### src/rtl/ctrl_step_sequencer.sv
// rtl/ctrl_step_sequencer.sv - hardwired control-step FSM generating datapath strobes
// Optional feature macro: CTRL_SINGLE_STEP_EN (adds Step input; state advances only when Step=1)
module ctrl_step_sequencer #(
    parameter int OPCODE_W    = 5,
    parameter int MEM_TIMEOUT = 15
) (
    input  logic                Clock,
    input  logic                Reset,
    input  logic                Run,
    input  logic [OPCODE_W-1:0] opcode,
    input  logic                MemReady,
`ifdef CTRL_SINGLE_STEP_EN
    input  logic                Step,
`endif
    output logic [23:0]         ctrl,
    output logic [3:0]          Present_state,
    output logic                InstrDone,
    output logic                Illegal,
    output logic                BusErr,
    output logic                Halted
);

    localparam int CNT_W = $clog2(MEM_TIMEOUT + 1);

    localparam logic [3:0] S_IDLE = 4'b0000;
    localparam logic [3:0] S_T0   = 4'b0111;
    localparam logic [3:0] S_T1   = 4'b1000;
    localparam logic [3:0] S_T2   = 4'b1001;
    localparam logic [3:0] S_T3   = 4'b1010;
    localparam logic [3:0] S_T4   = 4'b1011;
    localparam logic [3:0] S_T5   = 4'b1100;
    localparam logic [3:0] S_T6   = 4'b1101;
    localparam logic [3:0] S_HALT = 4'b1111;

    // Opcode classes
    localparam logic [3:0] C_ALU  = 4'd0;
    localparam logic [3:0] C_MD   = 4'd1;
    localparam logic [3:0] C_IN   = 4'd2;
    localparam logic [3:0] C_OUT  = 4'd3;
    localparam logic [3:0] C_MFHI = 4'd4;
    localparam logic [3:0] C_MFLO = 4'd5;
    localparam logic [3:0] C_NOP  = 4'd6;
    localparam logic [3:0] C_HALT = 4'd7;
    localparam logic [3:0] C_ILL  = 4'd8;

    // Strobe bit positions
    localparam int B_PCOUT     = 0;
    localparam int B_PCIN      = 1;
    localparam int B_INCPC     = 2;
    localparam int B_MARIN     = 3;
    localparam int B_MDRIN     = 4;
    localparam int B_MDROUT    = 5;
    localparam int B_READ      = 6;
    localparam int B_IRIN      = 8;
    localparam int B_YIN       = 9;
    localparam int B_ZIN       = 10;
    localparam int B_ZLOWOUT   = 11;
    localparam int B_ZHIGHOUT  = 12;
    localparam int B_HIIN      = 13;
    localparam int B_HIOUT     = 14;
    localparam int B_LOIN      = 15;
    localparam int B_LOOUT     = 16;
    localparam int B_INPORTOUT = 17;
    localparam int B_OUTPORTIN = 18;
    localparam int B_GRA       = 19;
    localparam int B_GRB       = 20;
    localparam int B_GRC       = 21;
    localparam int B_RIN       = 22;
    localparam int B_ROUT      = 23;

    logic [3:0]       state;
    logic [CNT_W-1:0] t1_cnt;
    logic [CNT_W-1:0] t1_cnt_inc;
    logic [3:0]       op_class;
    logic             adv;
    logic [23:0]      ctrl_c;

`ifdef CTRL_SINGLE_STEP_EN
    assign adv = Step;
`else
    assign adv = 1'b1;
`endif

    assign t1_cnt_inc    = t1_cnt + 1'b1;
    assign Present_state = state;
    assign Halted        = (state == S_HALT);
    assign ctrl          = ctrl_c;

    // Classify the opcode into the execute-sequence families
    always_comb begin
        op_class = C_ILL;
        if (opcode <= OPCODE_W'(10))                  op_class = C_ALU;
        else if (opcode == OPCODE_W'(14) ||
                 opcode == OPCODE_W'(15))             op_class = C_MD;
        else if (opcode == OPCODE_W'(22))             op_class = C_IN;
        else if (opcode == OPCODE_W'(23))             op_class = C_OUT;
        else if (opcode == OPCODE_W'(24))             op_class = C_MFHI;
        else if (opcode == OPCODE_W'(25))             op_class = C_MFLO;
        else if (opcode == OPCODE_W'(26))             op_class = C_NOP;
        else if (opcode == OPCODE_W'(27))             op_class = C_HALT;
    end

    // Moore strobe decode from the current step and opcode class
    always_comb begin
        ctrl_c = 24'h0;
        case (state)
            S_T0: begin
                ctrl_c[B_PCOUT] = 1'b1;
                ctrl_c[B_MARIN] = 1'b1;
                ctrl_c[B_INCPC] = 1'b1;
                ctrl_c[B_PCIN]  = 1'b1;
            end
            S_T1: begin
                ctrl_c[B_READ]  = 1'b1;
                ctrl_c[B_MDRIN] = 1'b1;
            end
            S_T2: begin
                ctrl_c[B_MDROUT] = 1'b1;
                ctrl_c[B_IRIN]   = 1'b1;
            end
            S_T3: begin
                case (op_class)
                    C_ALU, C_MD: begin
                        ctrl_c[B_GRB]  = 1'b1;
                        ctrl_c[B_ROUT] = 1'b1;
                        ctrl_c[B_YIN]  = 1'b1;
                    end
                    C_IN: begin
                        ctrl_c[B_GRA]       = 1'b1;
                        ctrl_c[B_RIN]       = 1'b1;
                        ctrl_c[B_INPORTOUT] = 1'b1;
                    end
                    C_OUT: begin
                        ctrl_c[B_GRA]       = 1'b1;
                        ctrl_c[B_ROUT]      = 1'b1;
                        ctrl_c[B_OUTPORTIN] = 1'b1;
                    end
                    C_MFHI: begin
                        ctrl_c[B_GRA]   = 1'b1;
                        ctrl_c[B_RIN]   = 1'b1;
                        ctrl_c[B_HIOUT] = 1'b1;
                    end
                    C_MFLO: begin
                        ctrl_c[B_GRA]   = 1'b1;
                        ctrl_c[B_RIN]   = 1'b1;
                        ctrl_c[B_LOOUT] = 1'b1;
                    end
                    default: ctrl_c = 24'h0;
                endcase
            end
            S_T4: begin
                if (op_class == C_ALU || op_class == C_MD) begin
                    ctrl_c[B_GRC]  = 1'b1;
                    ctrl_c[B_ROUT] = 1'b1;
                    ctrl_c[B_ZIN]  = 1'b1;
                end
            end
            S_T5: begin
                if (op_class == C_ALU) begin
                    ctrl_c[B_ZLOWOUT] = 1'b1;
                    ctrl_c[B_GRA]     = 1'b1;
                    ctrl_c[B_RIN]     = 1'b1;
                end else if (op_class == C_MD) begin
                    ctrl_c[B_ZLOWOUT] = 1'b1;
                    ctrl_c[B_LOIN]    = 1'b1;
                end
            end
            S_T6: begin
                if (op_class == C_MD) begin
                    ctrl_c[B_ZHIGHOUT] = 1'b1;
                    ctrl_c[B_HIIN]     = 1'b1;
                end
            end
            default: ctrl_c = 24'h0;
        endcase
    end

    // Step register, T1 timeout counter and registered one-cycle status pulses
    always_ff @(posedge Clock) begin
        if (Reset) begin
            state     <= S_IDLE;
            t1_cnt    <= '0;
            InstrDone <= 1'b0;
            Illegal   <= 1'b0;
            BusErr    <= 1'b0;
        end else begin
            InstrDone <= 1'b0;
            Illegal   <= 1'b0;
            BusErr    <= 1'b0;
            if (adv) begin
                case (state)
                    S_IDLE: if (Run) state <= S_T0;
                    S_T0: begin
                        state  <= S_T1;
                        t1_cnt <= '0;
                    end
                    S_T1: begin
                        if (MemReady) begin
                            state <= S_T2;
                        end else if (t1_cnt_inc == CNT_W'(MEM_TIMEOUT)) begin
                            BusErr <= 1'b1;
                            state  <= S_IDLE;
                            t1_cnt <= '0;
                        end else begin
                            t1_cnt <= t1_cnt_inc;
                        end
                    end
                    S_T2: state <= S_T3;
                    S_T3: begin
                        case (op_class)
                            C_ALU, C_MD: state <= S_T4;
                            C_IN, C_OUT, C_MFHI, C_MFLO, C_NOP: begin
                                InstrDone <= 1'b1;
                                state     <= Run ? S_T0 : S_IDLE;
                            end
                            C_HALT: state <= S_HALT;
                            default: begin
                                Illegal <= 1'b1;
                                state   <= S_T0;
                            end
                        endcase
                    end
                    S_T4: begin
                        if (op_class == C_ALU || op_class == C_MD) begin
                            state <= S_T5;
                        end else begin
                            Illegal <= 1'b1;
                            state   <= S_T0;
                        end
                    end
                    S_T5: begin
                        if (op_class == C_ALU) begin
                            InstrDone <= 1'b1;
                            state     <= Run ? S_T0 : S_IDLE;
                        end else if (op_class == C_MD) begin
                            state <= S_T6;
                        end else begin
                            Illegal <= 1'b1;
                            state   <= S_T0;
                        end
                    end
                    S_T6: begin
                        if (op_class == C_MD) begin
                            InstrDone <= 1'b1;
                            state     <= Run ? S_T0 : S_IDLE;
                        end else begin
                            Illegal <= 1'b1;
                            state   <= S_T0;
                        end
                    end
                    S_HALT:  state <= S_HALT;
                    default: state <= S_IDLE;
                endcase
            end
        end
    end

endmodule
### config.mk
export PLATFORM = asap7
export DESIGN_NAME = ctrl_step_sequencer
export DESIGN_NICKNAME = d
export VERILOG_FILES = /design/src/rtl/ctrl_step_sequencer.sv
export SDC_FILE = /design/constraint.sdc
export NUM_CORES = 1
export LEC_CHECK = 0
export BUFFER_PORTS_ARGS = -buffer_cell BUFx2_ASAP7_75t_R
export CORE_ASPECT_RATIO = 1.5
export CORE_UTILIZATION = 34
export CORNER = BC
export CTS_CLUSTER_DIAMETER = 40
export DETAILED_ROUTE_END_ITERATION = 16
export PLACE_DENSITY = 0.63
export SLEW_MARGIN = 10
export SYNTH_ARGS = -nofsm -noshare
export SYNTH_HDL_FRONTEND = slang
export SYNTH_SLANG_ARGS = --single-unit
### constraint.sdc
# times in ps, capacitances in fF
create_clock -name Clock -period 210 [get_ports Clock]
set_clock_uncertainty 20 [all_clocks]
set_input_delay 52.5 -clock Clock [delete_from_list [all_inputs] [get_ports Clock]]
set_output_delay 52.5 -clock Clock [all_outputs]
set_load 5 [all_outputs]
### asap7_excerpts/config.mk
# Excerpt of asap7/config.mk
# The design's config.mk overrides what is set with ?=.
export DONT_USE_CELLS          = *x1p*_ASAP7* *xp*_ASAP7*
export DONT_USE_CELLS          += SDF* ICG*
export PLACE_DENSITY ?= 0.60
export MIN_ROUTING_LAYER       ?= M2
export MIN_CLK_ROUTING_LAYER   ?= M4
export MAX_ROUTING_LAYER       ?= M7
### asap7_excerpts/tech.lef
# Excerpt of asap7/lef/asap7_tech_1x_201209.lef
LAYER M1
  TYPE ROUTING ;
  DIRECTION VERTICAL ;
  PITCH 0.036 ;
  WIDTH 0.018 ;
END M1
LAYER M2
  TYPE ROUTING ;
  DIRECTION HORIZONTAL ;
  WIDTH 0.018 ;
  PITCH 0.045 0.036 ;
END M2
LAYER M3
  TYPE ROUTING ;
  DIRECTION VERTICAL ;
  PITCH 0.036 ;
  WIDTH 0.018 ;
END M3
LAYER M4
  TYPE ROUTING ;
  DIRECTION HORIZONTAL ;
  PITCH 0.048 ;
  WIDTH 0.024 ;
END M4
LAYER M5
  TYPE ROUTING ;
  DIRECTION VERTICAL ;
  PITCH 0.048 ;
  WIDTH 0.024 ;
END M5
LAYER M6
  TYPE ROUTING ;
  DIRECTION HORIZONTAL ;
  PITCH 0.064 ;
  WIDTH 0.032 ;
END M6
LAYER M7
  TYPE ROUTING ;
  DIRECTION VERTICAL ;
  PITCH 0.064 ;
  WIDTH 0.032 ;
  TYPE ROUTING ;
  DIRECTION VERTICAL ;
END M7
# Excerpt of asap7/lef/asap7sc7p5t_28_R_1x_220121a.lef
SITE asap7sc7p5t
  CLASS CORE ;
  SIZE 0.054 BY 0.270 ;
END asap7sc7p5t
### asap7_excerpts/setRC.tcl
# Excerpt of asap7/setRC.tcl
# Resistance in kohm and capacitance in fF, per um of wire. Final timing uses extracted values instead.
set_layer_rc -layer M2 -resistance 4.62311E-02 -capacitance 1.84542E-01
set_layer_rc -layer M3 -resistance 3.63251E-02 -capacitance 1.53955E-01
set_layer_rc -layer M4 -resistance 2.03083E-02 -capacitance 1.89434E-01
set_layer_rc -layer M5 -resistance 1.93005E-02 -capacitance 1.71593E-01
set_layer_rc -layer M6 -resistance 1.18619E-02 -capacitance 1.76146E-01
set_layer_rc -layer M7 -resistance 1.25311E-02 -capacitance 1.47030E-01
set_wire_rc -signal -resistance 3.23151E-02 -capacitance 1.73323E-01
set_wire_rc -clock -resistance 5.13971E-02 -capacitance 1.44549E-01
### asap7_excerpts/cells.lib
/* An excerpt, not the whole library; the values are those that the flow read. Cells: for some kinds
   of gate, the type with the most total area after synthesis (run 1). It also covers part of the
   worst setup path after synthesis (run 1). Some of that path's arcs have their delay table, in
   full. Where several tables fit an arc's edges, the slowest sets its delay; tables that set no
   delay on this path are left out. Units and nominal conditions, the same in each file, are given
   once. Other cells, attributes and tables are omitted. */
/* asap7/lib/NLDM/asap7sc7p5t_AO_RVT_FF_nldm_211120.lib.gz */
library (asap7sc7p5t_AO_RVT_FF_nldm_211120) {
  delay_model : table_lookup;
  capacitive_load_unit (1,ff);
  leakage_power_unit : "1pW";
  time_unit : "1ps";
  voltage_unit : "1V";
  nom_temperature : 0;
  nom_voltage : 0.77;
  operating_conditions (PVT_0P77V_0C) {
    process : 1;
    temperature : 0;
    voltage : 0.77;
  }
  lu_table_template (delay_template_7x7_x1) {
    variable_1 : input_net_transition;
    variable_2 : total_output_net_capacitance;
  }
  cell (AO21x1_ASAP7_75t_R) {
    area : 0.08748;
    pin (Y) {
      direction : output;
      function : "(A1 * A2) + (B)";
      timing () {
        related_pin : "B";
        timing_sense : positive_unate;
        timing_type : combinational;
        when : "(!A1 * A2)";
        cell_rise (delay_template_7x7_x1) {
          index_1 ("5, 10, 20, 40, 80, 160, 320");
          index_2 ("0.72, 1.44, 2.88, 5.76, 11.52, 23.04, 46.08");
          values ( \
            "10.343, 12.4777, 16.3956, 24.0208, 39.1377, 69.298, 129.574", \
            "11.8318, 13.9384, 17.8686, 25.4949, 40.6422, 70.8095, 131.094", \
            "13.9533, 16.1035, 20.0729, 27.7224, 42.8609, 73.0289, 133.312", \
            "16.7949, 18.9545, 22.9151, 30.5959, 45.7958, 75.9679, 136.258", \
            "20.3276, 22.5761, 26.5879, 34.2678, 49.4493, 79.7124, 140.036", \
            "24.4726, 26.9243, 31.0385, 38.7229, 53.9251, 84.197, 144.622", \
            "28.6874, 31.5124, 35.9731, 43.7917, 58.9716, 89.3005, 149.705" \
          );
        }
      }
    }
    pin (A1) {
      direction : input;
      capacitance : 0.620008;
    }
    pin (A2) {
      direction : input;
      capacitance : 0.634173;
    }
    pin (B) {
      direction : input;
      capacitance : 0.634463;
    }
  }
}
/* asap7/lib/NLDM/asap7sc7p5t_INVBUF_RVT_FF_nldm_220122.lib.gz */
library (asap7sc7p5t_INVBUF_RVT_FF_nldm_211120) {
  cell (BUFx2_ASAP7_75t_R) {
    area : 0.0729;
    leakage_power () {
      value : 86.9786;
    }
    pin (Y) {
      direction : output;
      function : "A";
    }
    pin (A) {
      direction : input;
      capacitance : 0.577042;
    }
  }
}
/* asap7/lib/NLDM/asap7sc7p5t_OA_RVT_FF_nldm_211120.lib.gz */
library (asap7sc7p5t_OA_RVT_FF_nldm_211120) {
  cell (OA31x2_ASAP7_75t_R) {
    area : 0.2187;
    leakage_power () {
      value : 137.086;
    }
    pin (Y) {
      direction : output;
      function : "(A1 * B1) + (A2 * B1) + (A3 * B1)";
    }
    pin (A1) {
      direction : input;
      capacitance : 0.976859;
    }
    pin (A2) {
      direction : input;
      capacitance : 0.981166;
    }
    pin (A3) {
      direction : input;
      capacitance : 1.15869;
    }
    pin (B1) {
      direction : input;
      capacitance : 0.556164;
    }
  }
}
/* asap7/lib/NLDM/asap7sc7p5t_SIMPLE_RVT_FF_nldm_211120.lib.gz */
library (asap7sc7p5t_SIMPLE_RVT_FF_nldm_250407) {
  lu_table_template (delay_template_7x7) {
    variable_1 : input_net_transition;
    variable_2 : total_output_net_capacitance;
  }
  cell (AND4x1_ASAP7_75t_R) {
    area : 0.10206;
    cell_leakage_power : 60.849;
    leakage_power () {
      value : 60.849;
    }
    pin (Y) {
      direction : output;
      function : "(A * B * C * D)";
    }
    pin (A) {
      direction : input;
      capacitance : 0.65759;
    }
    pin (B) {
      direction : input;
      capacitance : 0.613859;
    }
    pin (C) {
      direction : input;
      capacitance : 0.612111;
    }
    pin (D) {
      direction : input;
      capacitance : 0.630056;
    }
  }
  cell (NOR2x1_ASAP7_75t_R) {
    area : 0.08748;
    cell_leakage_power : 45.8729;
    leakage_power () {
      value : 45.8729;
    }
    pin (Y) {
      direction : output;
      function : "(!A * !B)";
      timing () {
        related_pin : "A";
        timing_sense : negative_unate;
        timing_type : combinational;
        cell_rise (delay_template_7x7) {
          index_1 ("5, 10, 20, 40, 80, 160, 320");
          index_2 ("0.72, 1.44, 2.88, 5.76, 11.52, 23.04, 46.08");
          values ( \
            "6.86443, 8.7756, 12.5136, 19.903, 34.6269, 64.0376, 122.84", \
            "8.09743, 10.0696, 13.8263, 21.2394, 35.9857, 65.4102, 124.214", \
            "9.68593, 12.0373, 16.2116, 23.694, 38.4751, 67.9067, 126.715", \
            "11.8207, 14.7139, 19.708, 28.227, 43.2802, 72.8003, 131.671", \
            "14.3046, 18.1744, 24.5239, 34.8944, 52.2046, 82.3969, 141.324", \
            "17.0951, 22.3245, 30.7872, 44.084, 65.2124, 100.05, 160.623", \
            "20.6172, 27.5904, 38.7637, 56.2782, 83.3718, 126.063, 195.986" \
          );
        }
      }
    }
    pin (A) {
      direction : input;
      capacitance : 1.08944;
    }
    pin (B) {
      direction : input;
      capacitance : 1.10419;
    }
  }
}
/* asap7/lib/NLDM/asap7sc7p5t_SEQ_RVT_FF_nldm_220123.lib */
library (asap7sc7p5t_SEQ_RVT_FF_nldm_220123) {
  cell (DFFHQNx1_ASAP7_75t_R) {
    area : 0.2916;
    leakage_power () {
      value : 150.698;
    }
    pin (QN) {
      direction : output;
      function : "IQN";
    }
    pin (CLK) {
      direction : input;
      capacitance : 0.52201;
    }
    pin (D) {
      direction : input;
      capacitance : 0.62135;
    }
    ff (IQN,IQNN) {
      clocked_on : "CLK";
      next_state : "!D";
    }
  }
}
* Cells and area after synthesis (run 1), for the excerpt's cell types
** Cells by type
- DFFHQNx1 :: number 11, total area 3.208 um2
- NOR2x1 :: number 13, total area 1.137 um2
- AND4x1 :: number 9, total area 0.919 um2
- BUFx2 :: number 12, total area 0.875 um2
- OA31x2 :: number 4, total area 0.875 um2
- AO21x1 :: number 8, total area 0.700 um2
- other types (26) :: number 97, total area 8.923 um2
- total :: number 154, total area 16.636 um2

* Cell delays on the worst setup path before layout (run 1)
Ideal clock, no wire load.
** Launch
- Path type :: input to output
- Arrival at the input port :: 52.5 ps
** Arc by arc
- BUFx2 :: arc A -> Y, edges fall -> fall, slew at the input 0.0 ps, load capacitance 6.32 fF, cell delay 18.5 ps
- AO21x1 :: arc B -> Y, edges fall -> fall, slew at the input 18.6 ps, load capacitance 0.61 fF, cell delay 17.6 ps
- OA22x2 :: arc B2 -> Y, edges fall -> fall, slew at the input 6.9 ps, load capacitance 0.58 fF, cell delay 17.9 ps
- BUFx2 :: arc A -> Y, edges fall -> fall, slew at the input 6.6 ps, load capacitance 6.22 fF, cell delay 20.5 ps
- NOR2x1 :: arc A -> Y, edges fall -> rise, slew at the input 18.4 ps, load capacitance 6.20 fF, cell delay 24.4 ps
- AO21x1 :: arc B -> Y, edges rise -> rise, slew at the input 40.1 ps, load capacitance 5.00 fF, cell delay 28.6 ps
** End of the path
- Data arrival time :: 179.9 ps
- Required time :: 137.5 ps
- Slack :: -42.4 ps

==> results of run 1 <==
==> sequential cells by signal, summed over array words and instances, names as in the netlist <==
signal and flops:
InstrDone 1, BusErr 1, Illegal 1, Present_state 4, t1_cnt 4
==> cell usage in the layout (no fill, tap or decap), drive strengths merged <==
| cell | n |
|---|---|
| NOR2 | 13 |
| OR4 | 7 |
| NAND2 | 6 |
| OR5 | 1 |
| NOR3 | 2 |
| OA21 | 8 |
| XNOR2 | 1 |
| AO21 | 8 |
| OA22 | 1 |
| AO221 | 3 |
| OA211 | 3 |
| BUF | 91 |
| AOI21 | 1 |
| AND4 | 9 |
| OA31 | 4 |
| OR3 | 6 |
| DFFHQN | 11 |
| AOI211 | 1 |
| AND2 | 8 |
| AO22 | 2 |
| AND3 | 11 |
| AND5 | 1 |
| INV | 23 |
| TIELO | 1 |
| OR2 | 2 |
| OAI21 | 4 |
==> how the worst min path moves through the flow <==
stage,startpoint,end,slack (ps),cells past startpoint
2_1_floorplan,Reset,t1_cnt[1],28,1
3_3_place_gp,t1_cnt[2],t1_cnt[2],34,3
3_5_place_dp,t1_cnt[1],t1_cnt[1],35,2
4_1_cts,Reset,t1_cnt[1],15,2
5_1_grt,Reset,t1_cnt[1],16,2
6_report,Reset,t1_cnt[1],15,2
==> area by class of cell <==
type,instances,area share
tie,1,0.001599
multi-input combinational,102,0.4371
inverter,23,0.04371
timing repair buffer,87,0.3230
tap,62,0.06610
clock buffer,4,0.01066
sequential,11,0.1178
==> logic make-up after synthesis <==
| group | Yosys count | share of synthesized area |
|---|---|---|
| AOI/OAI and AO/OA | 35 | 0.2612 |
| DFF | 11 | 0.1928 |
| buffers and inverters | 40 | 0.1586 |
| other | 1 | 0.002629 |
| and+or+nand+nor | 66 | 0.3751 |
| xor gates and xnor gates | 1 | 0.009641 |
==> routing by layer <==
| metal | up-vias | wire length, µm | global-route usage |
|---|---|---|---|
| M1 | 676 | - | - |
| M2 | 852 | 129 | 0.1048 |
| M3 | 90 | 275 | 0.1758 |
| M4 | 19 | 38 | 0.02410 |
| M5 | 0 | 15 | 0.02377 |
| M6 | 0 | 0 | 0 |
| M7 | - | 0 | 0 |
==> timing repair <==
item | 4_1_cts | 5_1_grt
pin swaps | 15 | 12
hold buffers | 0 | 0
endpoints found under the setup margin | 31 | 34
setup buffers | 11 | 5
resized for setup | 66 | 14
==> power by group <==
part / total [mW] / switching [mW] / internal (mW)
Sequential: 0.107 / 0.00761 / 0.0995
Combinational: 0.300 / 0.150 / 0.149
Clock: 0.0521 / 0.0268 / 0.0253
Total: 0.459 / 0.185 / 0.274
==> worst reg2reg max path, stage by stage (launching register included) <==
cell	delay (ps)
DFFHQNx1	42
BUFx3	19
BUFx3	14
BUFx6f	13
NAND2x2	7
OR3x2	29
BUFx3	16
BUFx6f	12
OA21x2	19
OR3x1	26
AOI211x1	12
==> summary.md, run 1 <==
| Metric | Value |
|---|---|
| Worst R2R Setup Slack | -30 ps |
| Cell Area, Synth | 16.64 µm² |
| GP Congestion | 0.5632 |
| Largest net degree at the start of global routing | 11 |
| Commonest cells in the netlist | 19 x INVx1, 13 x NOR2x1, 12 x BUFx2 |
| Site Rows | 31 |
| IR drop worst, VDD | 9110 µV |
| #FFs+latches synth | 11 |
| Non-Filler Instances | 290 |
| Top Ports | 41 |
| Distinct cells, synth | 32 |
| Placed Cells | 271 |
| DP Area | 23.33 µm² |
| Run status | finished, violations left |
| Crit start category | flip-flop |
| Vias in the first global route | 1705 |
| Most common cell in the netlist | INVx1 |
| Finished Core Util | 0.5763 |
| WP data required | 138 ps |
| Multi-input logic area | 11.96 µm² |
| Die area | 81.48 µm² |
| Grt ovf | 0 |
| Synth area leader | DFFHQNx1 |
| Crit path buf inv count | 3 |
| Die Ht | 10.57 µm |
| Hold Path Class | in2reg |
| Async set-reset flop share out of synthesis | 0 |
| H-tree Lvls | 1 |
| Synthesized net count | 163 |
| Root Driver | BUFx2 |
| Crit-path slowest cell | DFFHQNx2 |
| Tightest Pin Transition | 33.37 ps |
| 1st-iter DRT viols | 27 |
| Register area | 3.222 µm² |
| Fraction of layout cells with a size suffix above 1 | 0.6316 |
| Fill cells | 271 |
| Gate Count Post-Synth | 154 |
| Setup TNS | -1245 ps |
| Number of I/O port buffers | 39 |
| Most area-consuming cells after synthesis | DFFHQNx1 19%, NOR2x1 6.8%, AND4x1 5.5% |
| Crit Path Category | reg2out |
| Reg2reg start | Present_state[2] |
| Critical path launch point | Present_state[3] |
| Top FF cell, synth | DFFHQNx1 |
| CTS tree | built |
| Max Slew Vio Count | 0 |
| CP Capture Point | ctrl[23] |
| Fin worst setup slack | -52.89 ps |
| FF-to-FF End | t1_cnt[1] |
| Largest stage delay, worst path | 53 ps |
| First-pass DRT Iterations | 4 |
| Detailed Place HPWL | 374.6 µm |
| RSZ-0062 raised after global routing | true |
| Core area | 47.46 µm² |
| Worst Path Arrival | 190 ps |
| Fmax achieved | 3804 MHz |
| Worst-path clk slew | 16 ps |
| Initial Util | 0.3505 |
| GR Util All Layers | 0.06949 |
| CTS Buf Count | 3 |
| Mean routed wirelength per cell | 1.583 µm |
| DRC viols | 0 |
| Slew HR | 0.8957 |
| Die width | 7.711 µm |
| Worst slack at placement | -33.71 ps |
| Delay-heaviest family, CP | flip-flops |
| Power Total | 0.4589 mW |
| WP depth | 6 |
| Syn-to-layout area delta | 64.42% |
| First-pass GRT wire length | 730 µm |
| Max Cap Viol | 0 |
| Worst-path cell chain | BUFx6f -> BUFx4f -> OR4x1 -> NOR2x2 -> AO21x2 -> BUFx6f |
| Fin Hold WS | 15.48 ps |
| Final net count | 238 |
| Tmin final | 262.9 ps |
| Vias post-DR | 1637 |
| Yosys warnings | 1 |
| P_leak | 22.34 nW |
| Vias per cell | 5.645 |
| Design Area, Final | 27.35 µm² |
| Final setup fails | 32 |
| CP dominant cell by count | BUFx6f |
| Final WL | 459 µm |
| Clk sinks | 11 |
| Synth top area share | 0.1928 |
| Power Dens Cells | 16780 mW/mm² |
| Tcrit/Tclk final | 1.252 |
| Sequential area share after synthesis | 0.1928 |
| Longest Clk Path Bufs | 2 |
| Diode count | 0 |
| Worst Path Max Fanout | 7 |
| Avg Cell Area, Syn | 0.1080 µm² |
| Final Hold Fails | 0 |
| Failing checks | setup timing |
| Setup crit end kind | output pin |
| Skew-Pair Late Insertion Delay | 30 ps |
| Cells on worst reg2reg path | 10 |
| Antenna Nets Post-Route | 0 |
Power figures use the tool's default switching activity.
==> run 2: changes to the inputs <==
Settings changed: CORE_UTILIZATION 34 to 45, PLACE_DENSITY 0.63 to 0.78, RECOVER_POWER set to 25.
==> run 2 against run 1 <==
Effect of this change:
- the run still ends with setup timing unresolved
- critical path type unchanged
- cell count shrank 4.1%
- first-iteration DRC count grew 19%
- clock-buffer cell count stayed put
- largest cell class unchanged
==> summary.md, run 2 (synthesized netlist as in run 1, its figures left out) <==
| Metric | Value |
|---|---|
| Worst-path clk slew | 15 ps (was 16 ps) |
| Largest net degree at the start of global routing | 11 (unchanged) |
| Core area | 35.82 µm² (was 47.46 µm²) |
| Longest Clk Path Bufs | 2 (unchanged) |
| Worst Path Max Fanout | 4 (was 7) |
| Worst Path Arrival | 194 ps (was 190 ps) |
| Final setup fails | 31 (was 32) |
| Syn-to-layout area delta | 62.66% (was 64.42%) |
| Grt ovf | 0 (unchanged) |
| Vias post-DR | 1673 (was 1637) |
| Crit Path Category | reg2out (unchanged) |
| Vias per cell | 6.018 (was 5.645) |
| 1st-iter DRT viols | 32 (was 27) |
| First-pass DRT Iterations | 4 (unchanged) |
| Final Hold Fails | 0 (unchanged) |
| Fmax achieved | 3754 MHz (was 3804 MHz) |
| Most common cell after layout, fill and taps aside | BUFx3 (unchanged) |
| WP data required | 138 ps (about the same) |
| Mean routed wirelength per cell | 1.698 µm (was 1.583 µm) |
| Wire length on M2 | 140 µm (was 129 µm) |
| Hold_buf cts | 0 (unchanged) |
| Initial Util | 0.4644 (was 0.3505) |
| DRC viols | 0 (unchanged) |
| Design Area, Final | 27.06 µm² (was 27.35 µm²) |
| Power Dens Cells | 15930 mW/mm² (was 16780 mW/mm²) |
| Die Ht | 9.446 µm (was 10.57 µm) |
| GR Util All Layers | 0.08250 (was 0.06949) |
| Vias in the first global route | 1621 (was 1705) |
| Top Ports | 41 (unchanged) |
| CTS Buf Count | 3 (unchanged) |
| Max Cap Viol | 0 (unchanged) |
| RSZ-0062 raised after global routing | true (unchanged) |
| P_leak | 22.27 nW (was 22.34 nW) |
| H-tree Lvls | 1 (unchanged) |
| Fin worst setup slack | -56.40 ps (was -52.89 ps) |
| Die area | 65.78 µm² (was 81.48 µm²) |
| CTS tree | built (unchanged) |
| DP Area | 23.33 µm² (unchanged) |
| Detailed Place HPWL | 369.4 µm (was 374.6 µm) |
| M4 WL post-DR | 31 µm (was 38 µm) |
| Die width | 6.964 µm (was 7.711 µm) |
| Crit start category | flip-flop (unchanged) |
| Failing checks | setup timing (unchanged) |
| Hold Path Class | in2reg (unchanged) |
| Most frequent cells in the layout | 40 x BUFx3, 29 x BUFx6f, 18 x BUFx2 (was 47 x BUFx3, 23 x BUFx6f, 18 x BUFx2) |
| M3 Routed Length | 281 µm (was 275 µm) |
| Tmin final | 266.4 ps (was 262.9 ps) |
| Fraction of layout cells with a size suffix above 1 | 0.6250 (was 0.6316) |
| Diode count | 0 (unchanged) |
| Skew-Pair Late Insertion Delay | 29 ps (was 30 ps) |
| Final net count | 234 (was 238) |
| Site Rows | 27 (was 31) |
| Run status | finished, violations left (unchanged) |
| Tightest Pin Transition | 34.27 ps (was 33.37 ps) |
| Setup crit end kind | output pin (unchanged) |
| Tcrit/Tclk final | 1.269 (was 1.252) |
| Clk sinks | 11 (unchanged) |
| Fill cells | 177 (was 271) |
| Final WL | 472 µm (was 459 µm) |
| Non-Filler Instances | 278 (was 290) |
| Root Driver | BUFx2 (unchanged) |
| First-pass GRT wire length | 699 µm (was 730 µm) |
| GP Congestion | 0.5799 (was 0.5632) |
| Max Slew Vio Count | 0 (unchanged) |
| IR drop worst, VDD | 7259 µV (was 9110 µV) |
| Slew HR | 0.8929 (was 0.8957) |
| Placed Cells | 265 (was 271) |
| Antenna Nets Post-Route | 0 (unchanged) |
| Number of I/O port buffers | 39 (unchanged) |
==> run 2: changes by cell type in the layout (fill, tap and decap cells not counted), sizes merged <==
cell  before  now
BUF       91   87
==> run 2: cell type report <==
| cell class | count | area [µm²] | area share |
|---|---|---|---|
| repair buffers | 83 | 8.748 | 0.3233 |
| multi-input cells | 102 | 11.96 | 0.4418 |
| well taps | 54 | 1.575 | 0.05819 |
| clock buffers | 4 | 0.2916 | 0.01078 |
| inverters | 23 | 1.225 | 0.04526 |
| flip-flops and latches | 11 | 3.222 | 0.1191 |
| tie cells | 1 | 0.04374 | 0.001616 |
==> run 2: critical path, stage by stage (launching register included) <==
cell and delay [ps]:
DFFHQNx2 51, BUFx3 19, OR4x1 32, NOR2x1 20
NOR2x1 17, NAND2x2 10, BUFx6f 14
==> run 2: report_power, final <==
group | internal, mW | switching (mW)
combinational | 0.127 | 0.142
clock | 0.0252 | 0.0261
sequential | 0.0996 | 0.0113
total | 0.252 | 0.179
==> run 2: per-stage QoR <==
step | util | total power [mW] | setup WS (ps) | setup TNS [ps] | hold WS (ps)
6_report | 0.7554 | 0.4310 | -56.40 | -1077 | 15.21
3_3_place_gp | 0.6512 | 0.3460 | -36.04 | -578.4 | 33.73
5_1_grt | 0.7554 | 0.4409 | -60.91 | -1213 | 14.76
2_1_floorplan | - | 0.2967 | -21.32 | -92.41 | 27.76
3_5_place_dp | 0.6512 | 0.3506 | -38.50 | -623.5 | 35.76
4_1_cts | 0.7163 | 0.4210 | -55.66 | -1110 | 14.82
==> run 2: timing repair <==
item,in CTS,in global routing
resized for setup,64,25
setup buffers,3,6
endpoints found under the setup margin,32,34
pin swaps,16,21
==> run 2: path summary, 6_finish.rpt <==
check                                       from        end  slack [ps]  cells after the start
worst max-delay path            Present_state[3]   ctrl[19]         -56                      6
worst max register to register  Present_state[3]    Illegal          -7                      8
worst min-delay path                       Reset  t1_cnt[1]          15                      2
worst min register to register         t1_cnt[1]  t1_cnt[1]          36                      2
==> run 2: per-layer routing <==
layer | up-vias | share of wire | track usage
M1 | 668 | - | -
M3 | 92 | 0.60 | 0.2181
M4 | 28 | 0.066 | 0.02124
M7 | - | 0 | 0
M2 | 885 | 0.30 | 0.1223
M5 | 0 | 0.040 | 0.02812
M6 | 0 | 0 | 0
==> run 3: changes to the inputs <==
--- a/config.mk
+++ b/config.mk
@@ -13,5 +13,5 @@
 export DETAILED_ROUTE_END_ITERATION = 16
-export PLACE_DENSITY = 0.78
+export PLACE_DENSITY = 0.75
 export RECOVER_POWER = 25
-export SLEW_MARGIN = 10
+export SLEW_MARGIN = 20
 export SYNTH_ARGS = -nofsm -noshare
==> constraint.sdc (replaced) <==
# times in ps, capacitances in fF
create_clock -name Clock -period 304 [get_ports Clock]
set_clock_uncertainty 20 [all_clocks]
set_input_delay 15.2 -clock Clock [delete_from_list [all_inputs] [get_ports Clock]]
set_output_delay 15.2 -clock Clock [all_outputs]
set_load 5 [all_outputs]
==> run 3 against run 2 <==
Effect of this change:
- the flow now finishes without violations
- core utilization decreased by 19 points
- register-to-register slack improved by 79 ps
- hold slack worse by 9.5 ps
==> summary.md, run 3 (synthesized netlist as in run 1, its figures left out) <==
| Metric | Value |
|---|---|
| Run status | complete, no violations (was finished, violations left) |
| GP Congestion | 0.5303 (was 0.5799) |
| Most common cell after layout, fill and taps aside | BUFx2 (was BUFx3) |
| Most frequent cells in the layout | 48 x BUFx2, 22 x INVx1, 13 x NOR2x1 (was 40 x BUFx3, 29 x BUFx6f, 18 x BUFx2) |
| Core area | 35.82 µm² (unchanged) |
| Delay-heaviest family, CP | simple AND/OR/NAND/NOR gates (unchanged) |
| Tightest Pin Transition | 74.90 ps (was 34.27 ps) |
| Final WL | 359 µm (was 472 µm) |
| Finished Core Util | 0.5608 (was 0.7554) |
| Clock power share | 0.149 (was 0.119) |
| P_leak | 12.25 nW (was 22.27 nW) |
| Number of I/O port buffers | 39 (unchanged) |
| Setup crit end kind | output pin (unchanged) |
| IR drop worst, VDD | 3866 µV (was 7259 µV) |
| Sw Pwr | 0.1051 mW (was 0.1792 mW) |
| Hold Path Class | in2reg (unchanged) |
| Site Rows | 27 (unchanged) |
| First-pass GRT wire length | 592 µm (was 699 µm) |
| Grt ovf | 0 (unchanged) |
| DRC viols | 0 (unchanged) |
| Final net count | 195 (was 234) |
| GR Util All Layers | 0.06833 (was 0.08250) |
| Syn-to-layout area delta | 20.77% (was 62.66%) |
| Clk sinks | 11 (unchanged) |
| WP data required | 269 ps (was 138 ps) |
| Wire length on M2 | 112 µm (was 140 µm) |
| 1st-iter DRT viols | 23 (was 32) |
| Max Cap Viol | 0 (unchanged) |
| Largest stage delay, worst path | 62 ps (was 51 ps) |
| Setup TNS | 0 ps (was -1077 ps) |
| H-tree Lvls | 1 (unchanged) |
| Die width | 6.964 µm (unchanged) |
| Fmax achieved | 3668 MHz |
| Fin Hold WS | 5.730 ps (was 15.21 ps) |
| Longest Clk Path Bufs | 2 (unchanged) |
| Top Ports | 41 (unchanged) |
| Slew HR | 0.7659 (was 0.8929) |
| Setup bufs post-CTS | 0 (was 3) |
| Fraction of layout cells with a size suffix above 1 | 0.4162 (was 0.6250) |
| Reg power frac | 0.382 (was 0.257) |
| Root Driver | BUFx2 (unchanged) |
| Int Power | 0.1335 mW (was 0.2518 mW) |
| Crit Path Category | reg2out (unchanged) |
| Fill cells | 219 (was 177) |
| CTS Buf Count | 3 (unchanged) |
| Tcrit/Tclk final | 0.8968 |
| Gate power share | 0.469 (was 0.624) |
| Final setup fails | 0 (was 31) |
| Worst Path Arrival | 237 ps (was 194 ps) |
| M4 WL post-DR | 26 µm (was 31 µm) |
| Post_cts resized | 0 (was 64) |
| RSZ-0062 raised after global routing | false (was true) |
| Max Slew Vio Count | 0 (unchanged) |
| Crit start category | flip-flop (unchanged) |
| Skew-Pair Late Insertion Delay | 29 ps (about the same) |
| Vias per cell | 6.159 (was 6.018) |
| First-pass DRT Iterations | 4 (unchanged) |
| Antenna Nets Post-Route | 0 (unchanged) |
| Diode count | 0 (unchanged) |
| Crit path buf inv count | 2 (unchanged) |
| Vias post-DR | 1472 (was 1673) |
| Worst-path cell chain | INVx1 -> AND4x1 -> AND3x1 -> NOR2x1 -> NAND2x1 -> BUFx2 (was BUFx3 -> OR4x1 -> NOR2x1 -> NOR2x1 -> NAND2x2 -> BUFx6f) |
| Top sig layer | M5 (unchanged) |
| Power Dens Cells | 11880 mW/mm² (was 15930 mW/mm²) |
| Crit-path slowest cell | DFFHQNx1 (was DFFHQNx2) |
| Vias in the first global route | 1400 (was 1621) |
| Largest net degree at the start of global routing | 12 (was 11) |
| Tmin final | 272.6 ps |
| Worst Path Max Fanout | 11 (was 4) |
| Mean routed wirelength per cell | 1.502 µm (was 1.698 µm) |
| Sw Share | 0.4403 (was 0.4157) |
| Die Ht | 9.446 µm (unchanged) |
| Initial Util | 0.4644 (unchanged) |
| M3 Routed Length | 196 µm (was 281 µm) |
| Die area | 65.78 µm² (unchanged) |
| Final Hold Fails | 0 (unchanged) |
| Detailed Place HPWL | 302.4 µm (was 369.4 µm) |
| Power Total | 0.2386 mW (was 0.4310 mW) |
| Worst-path clk slew | 16 ps (was 15 ps) |
| CTS tree | built (unchanged) |
==> run 3: path summary, 6_finish.rpt <==
kind	startpoint	endpoint	slack (ps)	cells past startpoint
worst max-delay path	Present_state[1]	ctrl[19]	31	6
worst min-delay path	Run	Present_state[0]	6	3
worst max register to register	Present_state[1]	Present_state[2]	72	5
worst min register to register	t1_cnt[1]	t1_cnt[1]	32	1
==> run 3: tightest hold or removal path: stages <==
cell     delay [ps]
BUFx2            14
AO221x1          21
OA31x2           17
==> run 3: power groups by stage <==
stage               sequential (mW)  combinational, mW  clock [mW]
finish                       0.0912              0.112      0.0355
floorplan                    0.0750              0.127           0
CTS                          0.0922              0.112      0.0361
detailed placement           0.0941              0.111           0
global placement             0.0938              0.110           0
global route                 0.0924              0.116      0.0380
==> run 3: through the flow <==
| step | setup slack [ps] | instances | instance area [µm²] |
|---|---|---|---|
| finish | 31.39 | 239 | 20.09 |
| global route | 22.17 | 239 | 20.09 |
| global placement | 69.90 | 230 | 19.51 |
| detailed placement | 67.11 | 230 | 19.51 |
| CTS | 32.80 | 239 | 20.16 |
| floorplan | 94.01 | 154 | 16.64 |
==> run 3: layout make-up <==
cell class / count / area, µm² / share of cell area
clock buffers: 4 / 0.2916 / 0.01451
inverters: 23 / 1.035 / 0.05152
multi-input cells: 102 / 10.73 / 0.5341
flip-flops and latches: 11 / 3.208 / 0.1597
well taps: 54 / 1.575 / 0.07837
tie cells: 1 / 0.04374 / 0.002177
repair buffers: 44 / 3.208 / 0.1597
==> run 3: timing repair <==
action	4_1_cts	5_1_grt
endpoints found under the hold margin	6	0
hold buffers	5	0
setup endpoints to repair	0	0
==> run 3: per-layer routing <==
layer	GRT usage	vias up
M1	-	590
M2	0.1158	757
M3	0.1587	97
M4	0.01624	28
M5	0.03770	0
M6	0	0
M7	0	-
